$ cat src/rtl/sprite_compositor.sv
// rtl/sprite_compositor.sv - two-stage sprite priority/palette compositor with per-frame collision flags
// Optional macro SPRITE_COMP_PAL_WRITE_EN: writable palette registers (else constant reset table).
module sprite_compositor #(
  parameter int               NSPR      = 2,
  parameter int               SPR_DATAW = 2,
  parameter int               COLRW     = 12,
  parameter logic [COLRW-1:0] BG_COLR   = 12'h4AF,
  parameter logic [COLRW-1:0] PAL_RST_1 = 12'hFF0,
  parameter logic [COLRW-1:0] PAL_RST_2 = 12'hF80,
  parameter logic [COLRW-1:0] PAL_RST_3 = 12'h000
) (
  input  logic                            clk,
  input  logic                            rst,
  input  logic                            bright,
  input  logic                            frame,
  input  logic [NSPR*SPR_DATAW-1:0]       pix,
  input  logic [NSPR-1:0]                 drawing,
  input  logic                            pal_we,
  input  logic [$clog2(NSPR)+SPR_DATAW-1:0] pal_addr,
  input  logic [COLRW-1:0]                pal_wdata,
  output logic [COLRW-1:0]                rgb,
  output logic                            bright_o,
  output logic [NSPR-1:0]                 collide,
  output logic                            collide_valid
);

  localparam int IDW  = $clog2(NSPR);
  localparam int NENT = 2 ** SPR_DATAW;
  localparam int NPAL = NSPR * NENT;

  function automatic logic [COLRW-1:0] pal_rst_val(input int unsigned ent);
    case (ent)
      1:       return PAL_RST_1;
      2:       return PAL_RST_2;
      3:       return PAL_RST_3;
      default: return '0;
    endcase
  endfunction

  logic [NSPR-1:0]      opaque;
  logic [IDW-1:0]       win_id_d, win_id_q;
  logic [SPR_DATAW-1:0] win_pix_d, win_pix_q;
  logic                 any_opaque_d, any_opaque_q;
  logic                 bright_s1_d, bright_s1_q;
  logic [COLRW-1:0]     rgb_d, rgb_q;
  logic                 bright_o_d, bright_o_q;
  logic [NSPR-1:0]      acc_d, acc_q;
  logic [NSPR-1:0]      collide_d, collide_q;
  logic                 collide_valid_d, collide_valid_q;
  logic                 multi_opaque;
  logic [COLRW-1:0]     pal [NPAL];

  // Scan from the highest index down so the lowest-index opaque sprite wins.
  always_comb begin
    opaque    = '0;
    win_id_d  = '0;
    win_pix_d = '0;
    for (int i = NSPR - 1; i >= 0; i--) begin
      opaque[i] = drawing[i] && (pix[i*SPR_DATAW +: SPR_DATAW] != '0);
      if (opaque[i]) begin
        win_id_d  = IDW'(i);
        win_pix_d = pix[i*SPR_DATAW +: SPR_DATAW];
      end
    end
    any_opaque_d = |opaque;
    bright_s1_d  = bright;
  end

`ifdef SPRITE_COMP_PAL_WRITE_EN
  logic [COLRW-1:0] pal_q [NPAL];
  logic [COLRW-1:0] pal_d [NPAL];

  always_comb begin
    pal_d = pal_q;
    if (pal_we && (32'(pal_addr >> SPR_DATAW) < NSPR))
      pal_d[pal_addr] = pal_wdata;
  end

  always_ff @(posedge clk) begin
    if (rst) begin
      for (int e = 0; e < NPAL; e++)
        pal_q[e] <= pal_rst_val(e % NENT);
    end else begin
      pal_q <= pal_d;
    end
  end

  assign pal = pal_q;
`else
  logic unused_pal;

  always_comb begin
    for (int e = 0; e < NPAL; e++)
      pal[e] = pal_rst_val(e % NENT);
  end

  assign unused_pal = ^{pal_we, pal_addr, pal_wdata};
`endif

  // Lookup reads the current palette, so a same-cycle write is seen one pixel later.
  always_comb begin
    rgb_d      = !bright_s1_q ? '0 : any_opaque_q ? pal[{win_id_q, win_pix_q}] : BG_COLR;
    bright_o_d = bright_s1_q;
  end

  always_comb begin
    multi_opaque    = |(opaque & (opaque - NSPR'(1)));
    acc_d           = acc_q;
    collide_d       = collide_q;
    collide_valid_d = frame;
    if (frame) begin
      collide_d = acc_q;
      acc_d     = '0;
    end else if (bright && multi_opaque) begin
      acc_d = acc_q | opaque;
    end
  end

  always_ff @(posedge clk) begin
    if (rst) begin
      win_id_q        <= '0;
      win_pix_q       <= '0;
      any_opaque_q    <= 1'b0;
      bright_s1_q     <= 1'b0;
      rgb_q           <= '0;
      bright_o_q      <= 1'b0;
      acc_q           <= '0;
      collide_q       <= '0;
      collide_valid_q <= 1'b0;
    end else begin
      win_id_q        <= win_id_d;
      win_pix_q       <= win_pix_d;
      any_opaque_q    <= any_opaque_d;
      bright_s1_q     <= bright_s1_d;
      rgb_q           <= rgb_d;
      bright_o_q      <= bright_o_d;
      acc_q           <= acc_d;
      collide_q       <= collide_d;
      collide_valid_q <= collide_valid_d;
    end
  end

  assign rgb           = rgb_q;
  assign bright_o      = bright_o_q;
  assign collide       = collide_q;
  assign collide_valid = collide_valid_q;

endmodule
$ cat config.mk
export PLATFORM = asap7
export DESIGN_NAME = sprite_compositor
export DESIGN_NICKNAME = d
export VERILOG_FILES = /design/src/rtl/sprite_compositor.sv
export SDC_FILE = /design/constraint.sdc
export NUM_CORES = 1
export LEC_CHECK = 0
export ABC_AREA = 1
export BUFFER_PORTS_ARGS = -buffer_cell BUFx2_ASAP7_75t_R
export CAP_MARGIN = 0
export CORE_MARGIN = 1
export CORE_UTILIZATION = 40
export CORNER = WC
export CTS_BUF_LIST = BUFx8_ASAP7_75t_R
export CTS_CLUSTER_DIAMETER = 20
export DETAILED_ROUTE_END_ITERATION = 10
export GPL_ROUTABILITY_DRIVEN = 1
export HOLD_SLACK_MARGIN = 3.0
export PLACE_DENSITY = 0.85
export SLEW_MARGIN = 20
export SYNTH_ARGS = -nofsm -noshare
export SYNTH_HDL_FRONTEND = slang
export SYNTH_SLANG_ARGS = --single-unit
$ cat constraint.sdc
# times in ps, capacitances in fF
create_clock -name clk -period 345 [get_ports clk]
set_input_delay 34.5 -clock clk [delete_from_list [all_inputs] [get_ports clk]]
set_output_delay 34.5 -clock clk [all_outputs]
set_load 2 [all_outputs]
* Word-level counts from Yosys, hierarchy flattened
Memory sizes are Yosys's and may differ from the RTL's.
Index checks and enable logic that the tools add are counted.
** Operators by class
- $add $sub $neg :: 1
- Order comparisons :: 1
- Mux-type cells :: 6
- Bitwise gates (word level) :: 5
- Reductions and logical operators :: 11
** Operators with widths (number)
- $mux W12 :: 2
- $mux W11 :: 1
- $reduce_or A2 Y1 :: 5
- $ge A4 B4 Y1 const B :: 1
- $mux W2 :: 2
- $not A3 Y4 :: 1
- $reduce_bool A2 Y1 :: 2
- $logic_and A1 B1 Y1 :: 3
- $reduce_or A3 Y1 :: 1
- $and A2 B2 Y2 :: 1
- $not A1 Y1 :: 2
- $or A2 B2 Y2 :: 1
- $sub A2 B1 Y2 const B :: 1
- $mux W1 :: 1
** Word-level totals
- Register bits after elaboration :: 23
- ROM bits :: 96
- Logic and storage cells :: 35
- Memories kept :: 1
** Memory list
- (no name shown) :: depth 8, width 12, read ports 1, clocked after Yosys merged registers in 0, wr ports 0, RTL line 102 : rgb_d = !bright_s1_q ? '0 : any_opaque_q ? pal[{win_id_q, win_pix_q}] : BG_COLR;

* Logic depth before layout (Yosys ltp)
Gate-level depths: netlist (run 1).
- Depth after elaboration :: 6
- Depth in mapped cells :: 4

* Worst setup path before layout (run 1)
OpenSTA, ideal clock, no wires.
- Path type :: register to register
- Start point :: register win_pix_q[0]
- End point :: register rgb_q[9], in the netlist rgb[9]
- Arrival :: 172.7 ps
- Data required time :: 315.5 ps
- Slack :: 142.9 ps
- Cell stages (with the launch flop) :: 3
- Buffers on the path :: 0
- Period minus slack after synthesis :: 202.1 ps
- Cell sequence :: DFFHQNx1 XOR2x2 AND3x1
** Between the ends
- Longest elaborated chain between the ends :: 4
** RTL lines
- from (decl) :: RTL line 42 : logic [SPR_DATAW-1:0] win_pix_d, win_pix_q;
- from (signal assigned) :: RTL line 132 : win_pix_q <= win_pix_d;
- $not A3 Y4 (implied by the code) :: RTL line 102
- $mem_v2 Z8 W12
- $mux W12 (implied by the code) (2 in series) :: RTL line 102
- to (signal assigned) :: RTL line 135 : rgb_q <= rgb_d;
- to (decl) :: RTL line 45 : logic [COLRW-1:0] rgb_d, rgb_q;
Every way passes these cells. The select of a mux whose other input is x is not followed.
A chain may end at the register's enable or synchronous reset.

==> run metrics, run 1 <==
skew final=1.854 ps; Final ANT Viol Nets=0; total negative slack=0 ps; Die H=6.637 um; top-level I/O count=42; PD cells=~8000 nW/um2; final core occ=a little under three fifths; syn_area_per_cell=approximately 0.13 um2; Starting Density=between 40% and 50%; Max Cap Viol=0; status=complete, no violations; M4 WL post-DR=~20 um; # rows=16; nets=about 110; Critical Path AT=about 200 ps; Tmin final=between 200 and 250 ps; Final Cell Area=~11 um2; filler instances=~110; Final Max Slew Viols=0; share of layout cells above drive strength 1=between 40 and 50%; Core ar.=between 15 and 20 um2; Lkg Pwr=roughly 140 nW; initial DRC count=0; Via density=4.319; Hold Path Class=in -> reg; Worst Tran Pin Value=63.45 ps; routed wire length=approximately 110 um; DR pass1 iterations=1; CTS resizes=0; CP Class=reg -> out; GRT Resource Usage Total=approximately 3.7%; Worst slew margin=roughly 80%; Fmax achieved=roughly 4200 MHz; Root Driver=BUFx8; Die ar.=44.05 um2; register area share after synthesis=about half; Syn Inst Count=66; total number of yosys warnings=1; cts bufs inserted=3; vias in the first global route=527; grt total ovfl=0; synth unique cells=16; Req. time, crit path=just over 300 ps; n_diodes=0; area of the mapped netlist=~8.6 um2; largest net degree at the start of global routing=9; Cell Area, Placed=about 11 um2; Reg clk slew, reported paths=approximately 19 ps; CP max stage delay=around 72 ps; Layout area overhead=31.02%; most frequent cells in the layout=25 x BUFx2, 18 x INVx1, 15 x DFFHQNx1; critical path cell sequence=INVx1, BUFx2; commonest non-fill, non-tap cell in the layout=BUFx2; Syn Nets=92; first-pass GRT wire length=192 um; Highest Signal Layer=M5; VDD IR-drop max=2829 uV; Max FO, Critical Path=4; Setup Buffers After CTS=0; DPL Wire Length=100.2 um; #FFs+latches synth=15; Clock Latency Late Sink=61 ps; critical path launch point type=flop; unrepaired setup endpoints after global routing=no; detailed-route via count=a little over 500; CTS H-Tree Depth=1; wire per inst=0.9244 um; Tcrit/Tclk final=around 70%; Placer Congestion=approximately 0.46; Crit. End Element=primary output; endpoints failing hold=0; WL M3=approximately 45 um; Clock Path Buffers=2; TritonCTS clock tree=built; final setup violation count=0; # DRC=0; Die X=6.637 um; CTS sink cnt=15; M2 wire length=35 um; CTS Hold Bufs=0; critical path's slowest cell=DFFHQNx1; PortBufs=25
[flip-flops by register name, indices dropped and copies added, names as in the netlist]
name and count:
collide 2, rgb 5, collide_valid 1, any_opaque_q 1
bright_o_d 1, bright_o 1, win_pix_q 2, acc_q 2
[worst max-delay path, delay by kind of cell, from the launching register on]
kind	cells	cell delay, ps
flops	1	72
buf+inv	2	67
[through the flow]
step | hold slack [ps] | power [mW] | setup slack (ps) | instances
CTS | 8.379 | 0.08985 | 108.0 | 119
floorplan | 45.84 | 0.05182 | 142.9 | 66
detailed placement | 75.15 | 0.05452 | 139.4 | 115
global placement | 73.82 | 0.05430 | 140.8 | 115
global route | 11.12 | 0.09187 | 100.9 | 119
finish | 8.138 | 0.08948 | 109.6 | 119
[path summary, 6_finish.rpt]
kind	startpoint	slack, ps	end	cells after the start
setup / recovery	rgb[3]	110	rgb[2]	2
hold / removal	bright	8	bright_o_d	3
setup reg to reg	win_pix_q[0]	146	rgb[9]	2
hold reg to reg	acc_q[1]	78	acc_q[1]	1
[power breakdown]
group	total, mW	switching [mW]	internal [mW]
clock network	0.0363	0.0128	0.0235
registers	0.0433	0.000771	0.0424
logic	0.00996	0.00509	0.00478
[per-layer routing]
metal / vias to the layer above / GRT usage [%]
M2: 241 / 5.203
M5: 0 / 3.715
M4: 8 / 3.039
M3: 33 / 6.811
M6: 0 / 0
M1: 232 / -
M7: - / 0
[layout make-up]
type                            count  area [um2]  area share (%)
Tap cell                           32      0.9331           8.279
Timing Repair Buffer               25       1.823           16.17
Clock inverter                      1     0.04374          0.3881
Clock buffer                        3      0.5249           4.657
Inverter                           17      0.7436           6.598
Sequential cell                    15       4.374           38.81
Multi-Input combinational cell     26       2.829           25.10
[kinds of logic (layout without fill, tap and decap cells)]
family / after synthesis / count (layout) / synth area share [%]
buffers and inverters: 25 / 46 / 16.27
DFF: 15 / 15 / 50.85
AOI/OAI and AO/OA: 13 / 13 / 17.46
and+or+nand+nor: 12 / 12 / 13.56
xor gates and xnor gates: 1 / 1 / 1.864
[cells in the mapped netlist]
| master | number | area share, % |
|---|---|---|
| NAND2x1 | 4 | 4.1 |
| AND2x2 | 1 | 1.0 |
| AOI21x1 | 5 | 6.8 |
| XOR2x2 | 1 | 1.9 |
| AO22x2 | 2 | 3.4 |
| BUFx6f | 1 | 1.7 |
| OA21x2 | 3 | 3.6 |
| INVx1 | 17 | 8.6 |
| NOR2x1 | 3 | 3.1 |
| AO21x2 | 2 | 2.4 |
| OAI21x1 | 1 | 1.4 |
| BUFx2 | 7 | 5.9 |
| NOR2x2 | 1 | 1.7 |
| DFFHQNx1 | 15 | 51 |
| AND3x1 | 2 | 2.0 |
| AND2x4 | 1 | 1.7 |
No activity file was read; power rests on OpenSTA's default activity.
==> run 2, diff against run 1 <==
--- a/config.mk
+++ b/config.mk
@@ -16,7 +16,7 @@
 export DETAILED_ROUTE_END_ITERATION = 10
 export GPL_ROUTABILITY_DRIVEN = 1
 export HOLD_SLACK_MARGIN = 3.0
-export PLACE_DENSITY = 0.85
+export PLACE_DENSITY = 0.87
 export SLEW_MARGIN = 20
 export SYNTH_ARGS = -nofsm -noshare
 export SYNTH_HDL_FRONTEND = slang
==> constraint.sdc (replaced) <==
# times in ps, capacitances in fF
create_clock -name clk -period 200 [get_ports clk]
set_input_delay 20 -clock clk [delete_from_list [all_inputs] [get_ports clk]]
set_output_delay 20 -clock clk [all_outputs]
set_load 2 [all_outputs]
==> run 2 against run 1 <==
  * The run now ends with setup timing unresolved
  * Wire length is 14% higher
  * Clock power is 71% higher
  * Largest power group unchanged
  * Via count is 1.9% higher
  * Register-to-register slack worse by 140 ps
  * Sequential share of layout area is 2.9 points lower
  * Setup slack worse by 120 ps
  * Worst hold slack better by 6.1 ps
  * Power is 75% higher
  * First-iteration DRC count is 2 higher
  * Design area is 8.0% higher
  * Die area stayed put
  * Critical path type unchanged
==> run metrics, run 2 (synthesis gave the netlist of run 1 again) <==
status=finished, violations left; failing checks=setup timing; Final ANT Viol Nets=0; top-level I/O count=42; Gate power share=about an eighth; Fmax achieved=4656 MHz; final core occ=between 60% and 70%; WL M3=roughly 61 um; most frequent cells in the layout=17 x BUFx2, 16 x INVx1, 15 x DFFHQNx1, 15 x BUFx3, 5 x AOI21x1; Worst Tran Pin Value=~65 ps; Worst slew margin=79.54%; Max FO, Critical Path=4; Crit Reg-Reg Endpoint=rgb[9]; Pint=~120 uW; CTS H-Tree Depth=1; filler instances=110; Max Cap Viol=0; Layout area overhead=41.53%; Clk pwr share=between 30 and 40%; Crit. End Element=primary output; Clock Path Buffers=2; DPL Wire Length=between 100 and 150 um; detailed-route via count=about 520; critical path launch point type=flop; Crit Reg-Reg Startpoint=win_pix_q[0]; nets=between 100 and 150; DR pass1 iterations=2; GRT Resource Usage Total=4.199%; initial DRC count=2; unrepaired setup endpoints after global routing=yes; max FFs per register=5; Die ar.=44.05 um2; # DRC=0; Critical Path AT=between 150 and 200 ps; PortBufs=25; Req. time, crit path=roughly 180 ps; CTS sink cnt=15; Worst Hold Launch=rst; Via density=between 4 and 5; PD cells=roughly 13000 nW/um2; Tcrit/Tclk final=107.4%; final worst setup slack=-14.77 ps; TritonCTS clock tree=built; reg2reg setup slack=1 ps; Reg clk slew, reported paths=about 18 ps; grt total ovfl=0; Fin Hold WS=roughly 14 ps; largest net degree at the start of global routing=9; Tmin final=214.8 ps; Clock Latency Late Sink=between 60 and 70 ps; Flop pwr share=roughly 48%; Placer Congestion=~0.46; total negative slack=-134.5 ps; M2 wire length=roughly 35 um; Core ar.=between 15 and 20 um2; Lkg Pwr=~170 nW; commonest non-fill, non-tap cell in the layout=BUFx2; n_diodes=0; cts bufs inserted=3; final setup violation count=13; Sequential Area=4.374 um2; skew final=roughly 1.5 ps; Hold Path Class=in -> reg; vias in the first global route=approximately 580; FF-to-FF path depth=2; Die H=6.637 um; Net Sw Power=between 30 and 40 uW; routed wire length=~130 um; multi-input logic area=roughly 2.8 um2; VDD IR-drop max=4879 uV; Root Driver=BUFx8; Hold Crit Depth=3; # rows=16; Sw Share=20.59%; Final Max Slew Viols=0; CP Class=reg -> out; first-pass GRT wire length=about 220 um; Starting Density=43.38%; wire per inst=roughly 0.98 um; worst hold endpoint=bright_o; share of layout cells above drive strength 1=about 52%; Die X=about 6.6 um; M4 WL post-DR=about 20 um; endpoints failing hold=0
-- run 2: cell types whose count changed in the layout (fill, tap and decap cells not counted), sizes merged --
cell  previous run  this run
BUF             28        36
-- run 2: power by group through the flow --
stage               combinational (mW)  clock, mW  sequential (mW)
floorplan                       0.0128          0           0.0766
global placement                0.0172          0           0.0766
detailed placement              0.0176          0           0.0766
CTS                             0.0199     0.0629           0.0747
global route                    0.0210     0.0657           0.0747
finish                          0.0198     0.0620           0.0747
-- run 2: worst max-delay path, cell delays in order, from the launching register on --
cell,delay (ps)
DFFHQNx1,78
INVx2,23
BUFx3,32
-- run 2: what timing repair did --
item                                    4_1_cts  5_1_grt
endpoints found under the setup margin       16       17
hold endpoints to repair                      5        0
gates resized for setup                      19        0
hold buffers                                  5        0
setup buffers                                 1        1
gates cloned                                  0        0
-- run 2: area by class of cell --
| cell class | count | share of cell area (%) |
|---|---|---|
| clock buffers | 3 | 4.311 |
| clock inverters | 1 | 0.3593 |
| inverters | 17 | 6.347 |
| multi-input cells | 26 | 23.23 |
| flip-flops and latches | 15 | 35.93 |
| well taps | 32 | 7.665 |
| repair buffers | 33 | 22.16 |
-- run 2: worst max path at each step --
stage                  from      to  slack, ps  cells past startpoint
6_report             rgb[3]  rgb[2]        -15                      2
5_1_grt              rgb[3]  rgb[2]        -21                      2
4_1_cts              rgb[3]  rgb[2]        -16                      2
3_5_place_dp   win_pix_q[0]  rgb[9]         -5                      2
3_3_place_gp   win_pix_q[0]  rgb[9]         -2                      2
2_1_floorplan  win_pix_q[0]  rgb[9]       -0.2                      2
-- run 2: metrics by stage --
| stage | area (um2) | total power, mW | worst slack (ps) | cells |
|---|---|---|---|---|
| global route | 12.17 | 0.1613 | -21.15 | 127 |
| detailed placement | 10.77 | 0.09425 | -5.173 | 116 |
| global placement | 10.77 | 0.09380 | -2.235 | 116 |
| CTS | 12.10 | 0.1575 | -15.84 | 126 |
| floorplan | 8.602 | 0.08931 | -0.1574 | 66 |
| finish | 12.17 | 0.1565 | -14.77 | 127 |
-- run 2: per-layer routing --
metal	global-route usage (%)	share of wire, %	up-vias
M7	0	0	-
M6	0	0	0
M5	3.514	5.6	0
M4	3.235	16	7
M3	8.982	49	31
M2	5.110	28	239
M1	-	-	247
==> run 3, diff against run 2 <==
--- a/config.mk
+++ b/config.mk
@@ -5,10 +5,9 @@
 export SDC_FILE = /design/constraint.sdc
 export NUM_CORES = 1
 export LEC_CHECK = 0
-export ABC_AREA = 1
 export BUFFER_PORTS_ARGS = -buffer_cell BUFx2_ASAP7_75t_R
 export CAP_MARGIN = 0
-export CORE_MARGIN = 1
+export CORE_MARGIN = 0.75
 export CORE_UTILIZATION = 40
 export CORNER = WC
 export CTS_BUF_LIST = BUFx8_ASAP7_75t_R
==> run 3 against run 2 <==
  * The run still ends with setup timing unresolved
  * Clock power increased by 2%
  * First-iteration DRC count unchanged
  * Via count increased by 7.3%
  * Sequential share of layout area decreased by 0.63 points
==> run metrics, run 3 <==
status=finished, violations left; failing checks=setup timing; final worst setup slack=-16.58 ps; CP Capture Point=rgb[11]; Placer Congestion=about 0.46; Max FO, Critical Path=3; Die H=between 6 and 7 um; top-level I/O count=42; endpoints failing hold=0; grt M3 use=around a tenth; critical path's slowest cell=DFFHQNx1; detailed-route via count=about 560; Core ar.=around 21 um2; Via density=~4.4; DPL Wire Length=about 100 um; final setup violation count=15; Die ar.=between 30 and 40 um2; Die X=between 6 and 7 um; Syn Inst Count=68; register area share after synthesis=about half; routed wire length=approximately 120 um; count leader, synth=DFFHQNx1; Crit. End Element=primary output; Syn Nets=94; Worst slew margin=83.06%; syn_area_per_cell=between 0.1 and 0.15 um2; critical path depth=2; unrepaired setup endpoints after global routing=yes; VDD IR-drop max=approximately 4800 uV; Synth area leaders=DFFHQNx1 50%, OA21x2 9.2%, INVx1 6.9%, AND2x2 5.9%, BUFx2 5.8%; area leader, netlist=DFFHQNx1; max FFs per register=5; commonest cells in the netlist=15 x DFFHQNx1, 14 x INVx1, 8 x OA21x2; Final ANT Viol Nets=0; total number of yosys warnings=1; DR pass1 iterations=2; skew final=between 2 and 2.5 ps; Max Cap Viol=0; PD cells=about 13000 nW/um2; cts bufs inserted=3; # rows=17; Tmin final=between 200 and 250 ps; nets=between 100 and 150; Layout area overhead=40.27%; dpl cells=approximately 120; critical path cell sequence=INVx2, BUFx6f; vias in the first global route=slightly below 600; Final Max Slew Viols=0; grt total ovfl=0; CP Launch Point=rgb[9]; # DRC=0; most frequent cells in the layout=15 x DFFHQNx1, 15 x BUFx2, 14 x BUFx3; GRT Resource Usage Total=~4.6%; final cell count without fillers=129; CTS sink cnt=15; largest net degree at the start of global routing=10; Req. time, crit path=about 180 ps; Clock Latency Late Sink=around 61 ps; reg2reg setup slack=-5 ps; GR Layer Usage M4=under 10%; wire per inst=about 0.95 um; CP max stage delay=79 ps; area of the mapped netlist=around 8.8 um2; Crit Reg-Reg Endpoint=rgb[6]; Starting Density=roughly 41%; Clock Path Buffers=2; Fin Hold WS=approximately 5.3 ps; critical path launch point type=flop; Lkg Pwr=roughly 180 nW; CP Class=reg -> out; Critical Path AT=slightly below 200 ps; busiest layer in global routing=M3; CTS H-Tree Depth=1; n_diodes=0; top_reg_cell synth=DFFHQNx1; #FFs+latches synth=15; PortBufs=25; Worst Tran Pin Value=54.21 ps; Tcrit/Tclk final=108.3%; Root Driver=BUFx8; TritonCTS clock tree=built; Async SR Flop Fraction=0%; initial DRC count=2; first-pass GRT wire length=between 200 and 250 um; Reg clk slew, reported paths=19 ps; pre-CTS WS=-9.440 ps; Hold Path Class=in -> reg; GR Layer Usage M2=about 6.7%; Worst path top cell family by delay=flip-flops; synth unique cells=17; Fmax achieved=about 4600 MHz; Buffers & Inverters on Critical Path=2; FF-to-FF path depth=3; Synth top area share=about half; share of layout cells above drive strength 1=61.05%; Crit Reg-Reg Startpoint=win_pix_q[1]
run 3: worst min-delay path by stage:
stage | startpoint | end | slack (ps) | cells after the start
floorplan | rst | bright_o | 18 | 1
global placement | bright | bright_o_d | 59 | 2
detailed placement | bright | bright_o_d | 59 | 2
CTS | frame | collide_valid | 4 | 2
global route | frame | collide_valid | 5 | 2
finish | frame | collide_valid | 5 | 2
run 3: layer usage:
metal	up-vias	wire length, um
M1	253	-
M2	272	42
M6	0	0
M7	-	0
M5	2	6
M3	28	61
M4	7	11
run 3: kinds of logic (layout without fill, tap and decap cells):
kind of cell | count (synthesis) | after routing | synth area share (%)
xor gates and xnor gates | 1 | 1 | 1.815
and+or+nand+nor | 15 | 15 | 16.67
buffers and inverters | 25 | 52 | 17.49
AOI/OAI and AO/OA | 12 | 12 | 14.52
DFF | 15 | 15 | 49.50
run 3: cell type report:
cell class | instances | area (um2)
Clock buffer | 3 | 0.5249
Tap cell | 34 | 0.9914
Timing Repair Buffer | 32 | 2.756
Inverter | 16 | 0.7727
Sequential cell | 15 | 4.374
Multi-Input combinational cell | 28 | 2.916
Clock inverter | 1 | 0.05832
Fill cell | 115 | 8.923
run 3: power breakdown:
group / switching, mW / internal (mW)
Clock: 0.0227 / 0.0408
Combinational: 0.00904 / 0.0117
Sequential: 0.00149 / 0.0731
Total: 0.0333 / 0.126
run 3: through the flow:
step	total power, mW	utilization, %	TNS [ps]	area (um2)
3_5_place_dp	0.09537	51.92	-27.39	11.07
4_1_cts	0.1597	57.25	-166.2	12.20
5_1_grt	0.1632	58.14	-282.5	12.39
2_1_floorplan	0.08919	-	-14.90	8.835
6_report	0.1590	58.14	-157.2	12.39
3_3_place_gp	0.09491	51.92	-11.74	11.07
run 3: worst register-to-register path, stage delays in order (launching register included):
cell and delay [ps]:
DFFHQNx1 83, INVx1 23, OR5x1 67, INVx2 14
run 3: timing repair:
item,4_1_cts,5_1_grt
setup buffers,2,0
hold buffers,2,0
endpoints found under the setup margin,20,20
gates resized for setup,18,4
endpoints found under the hold margin,2,0
pin swaps,2,1
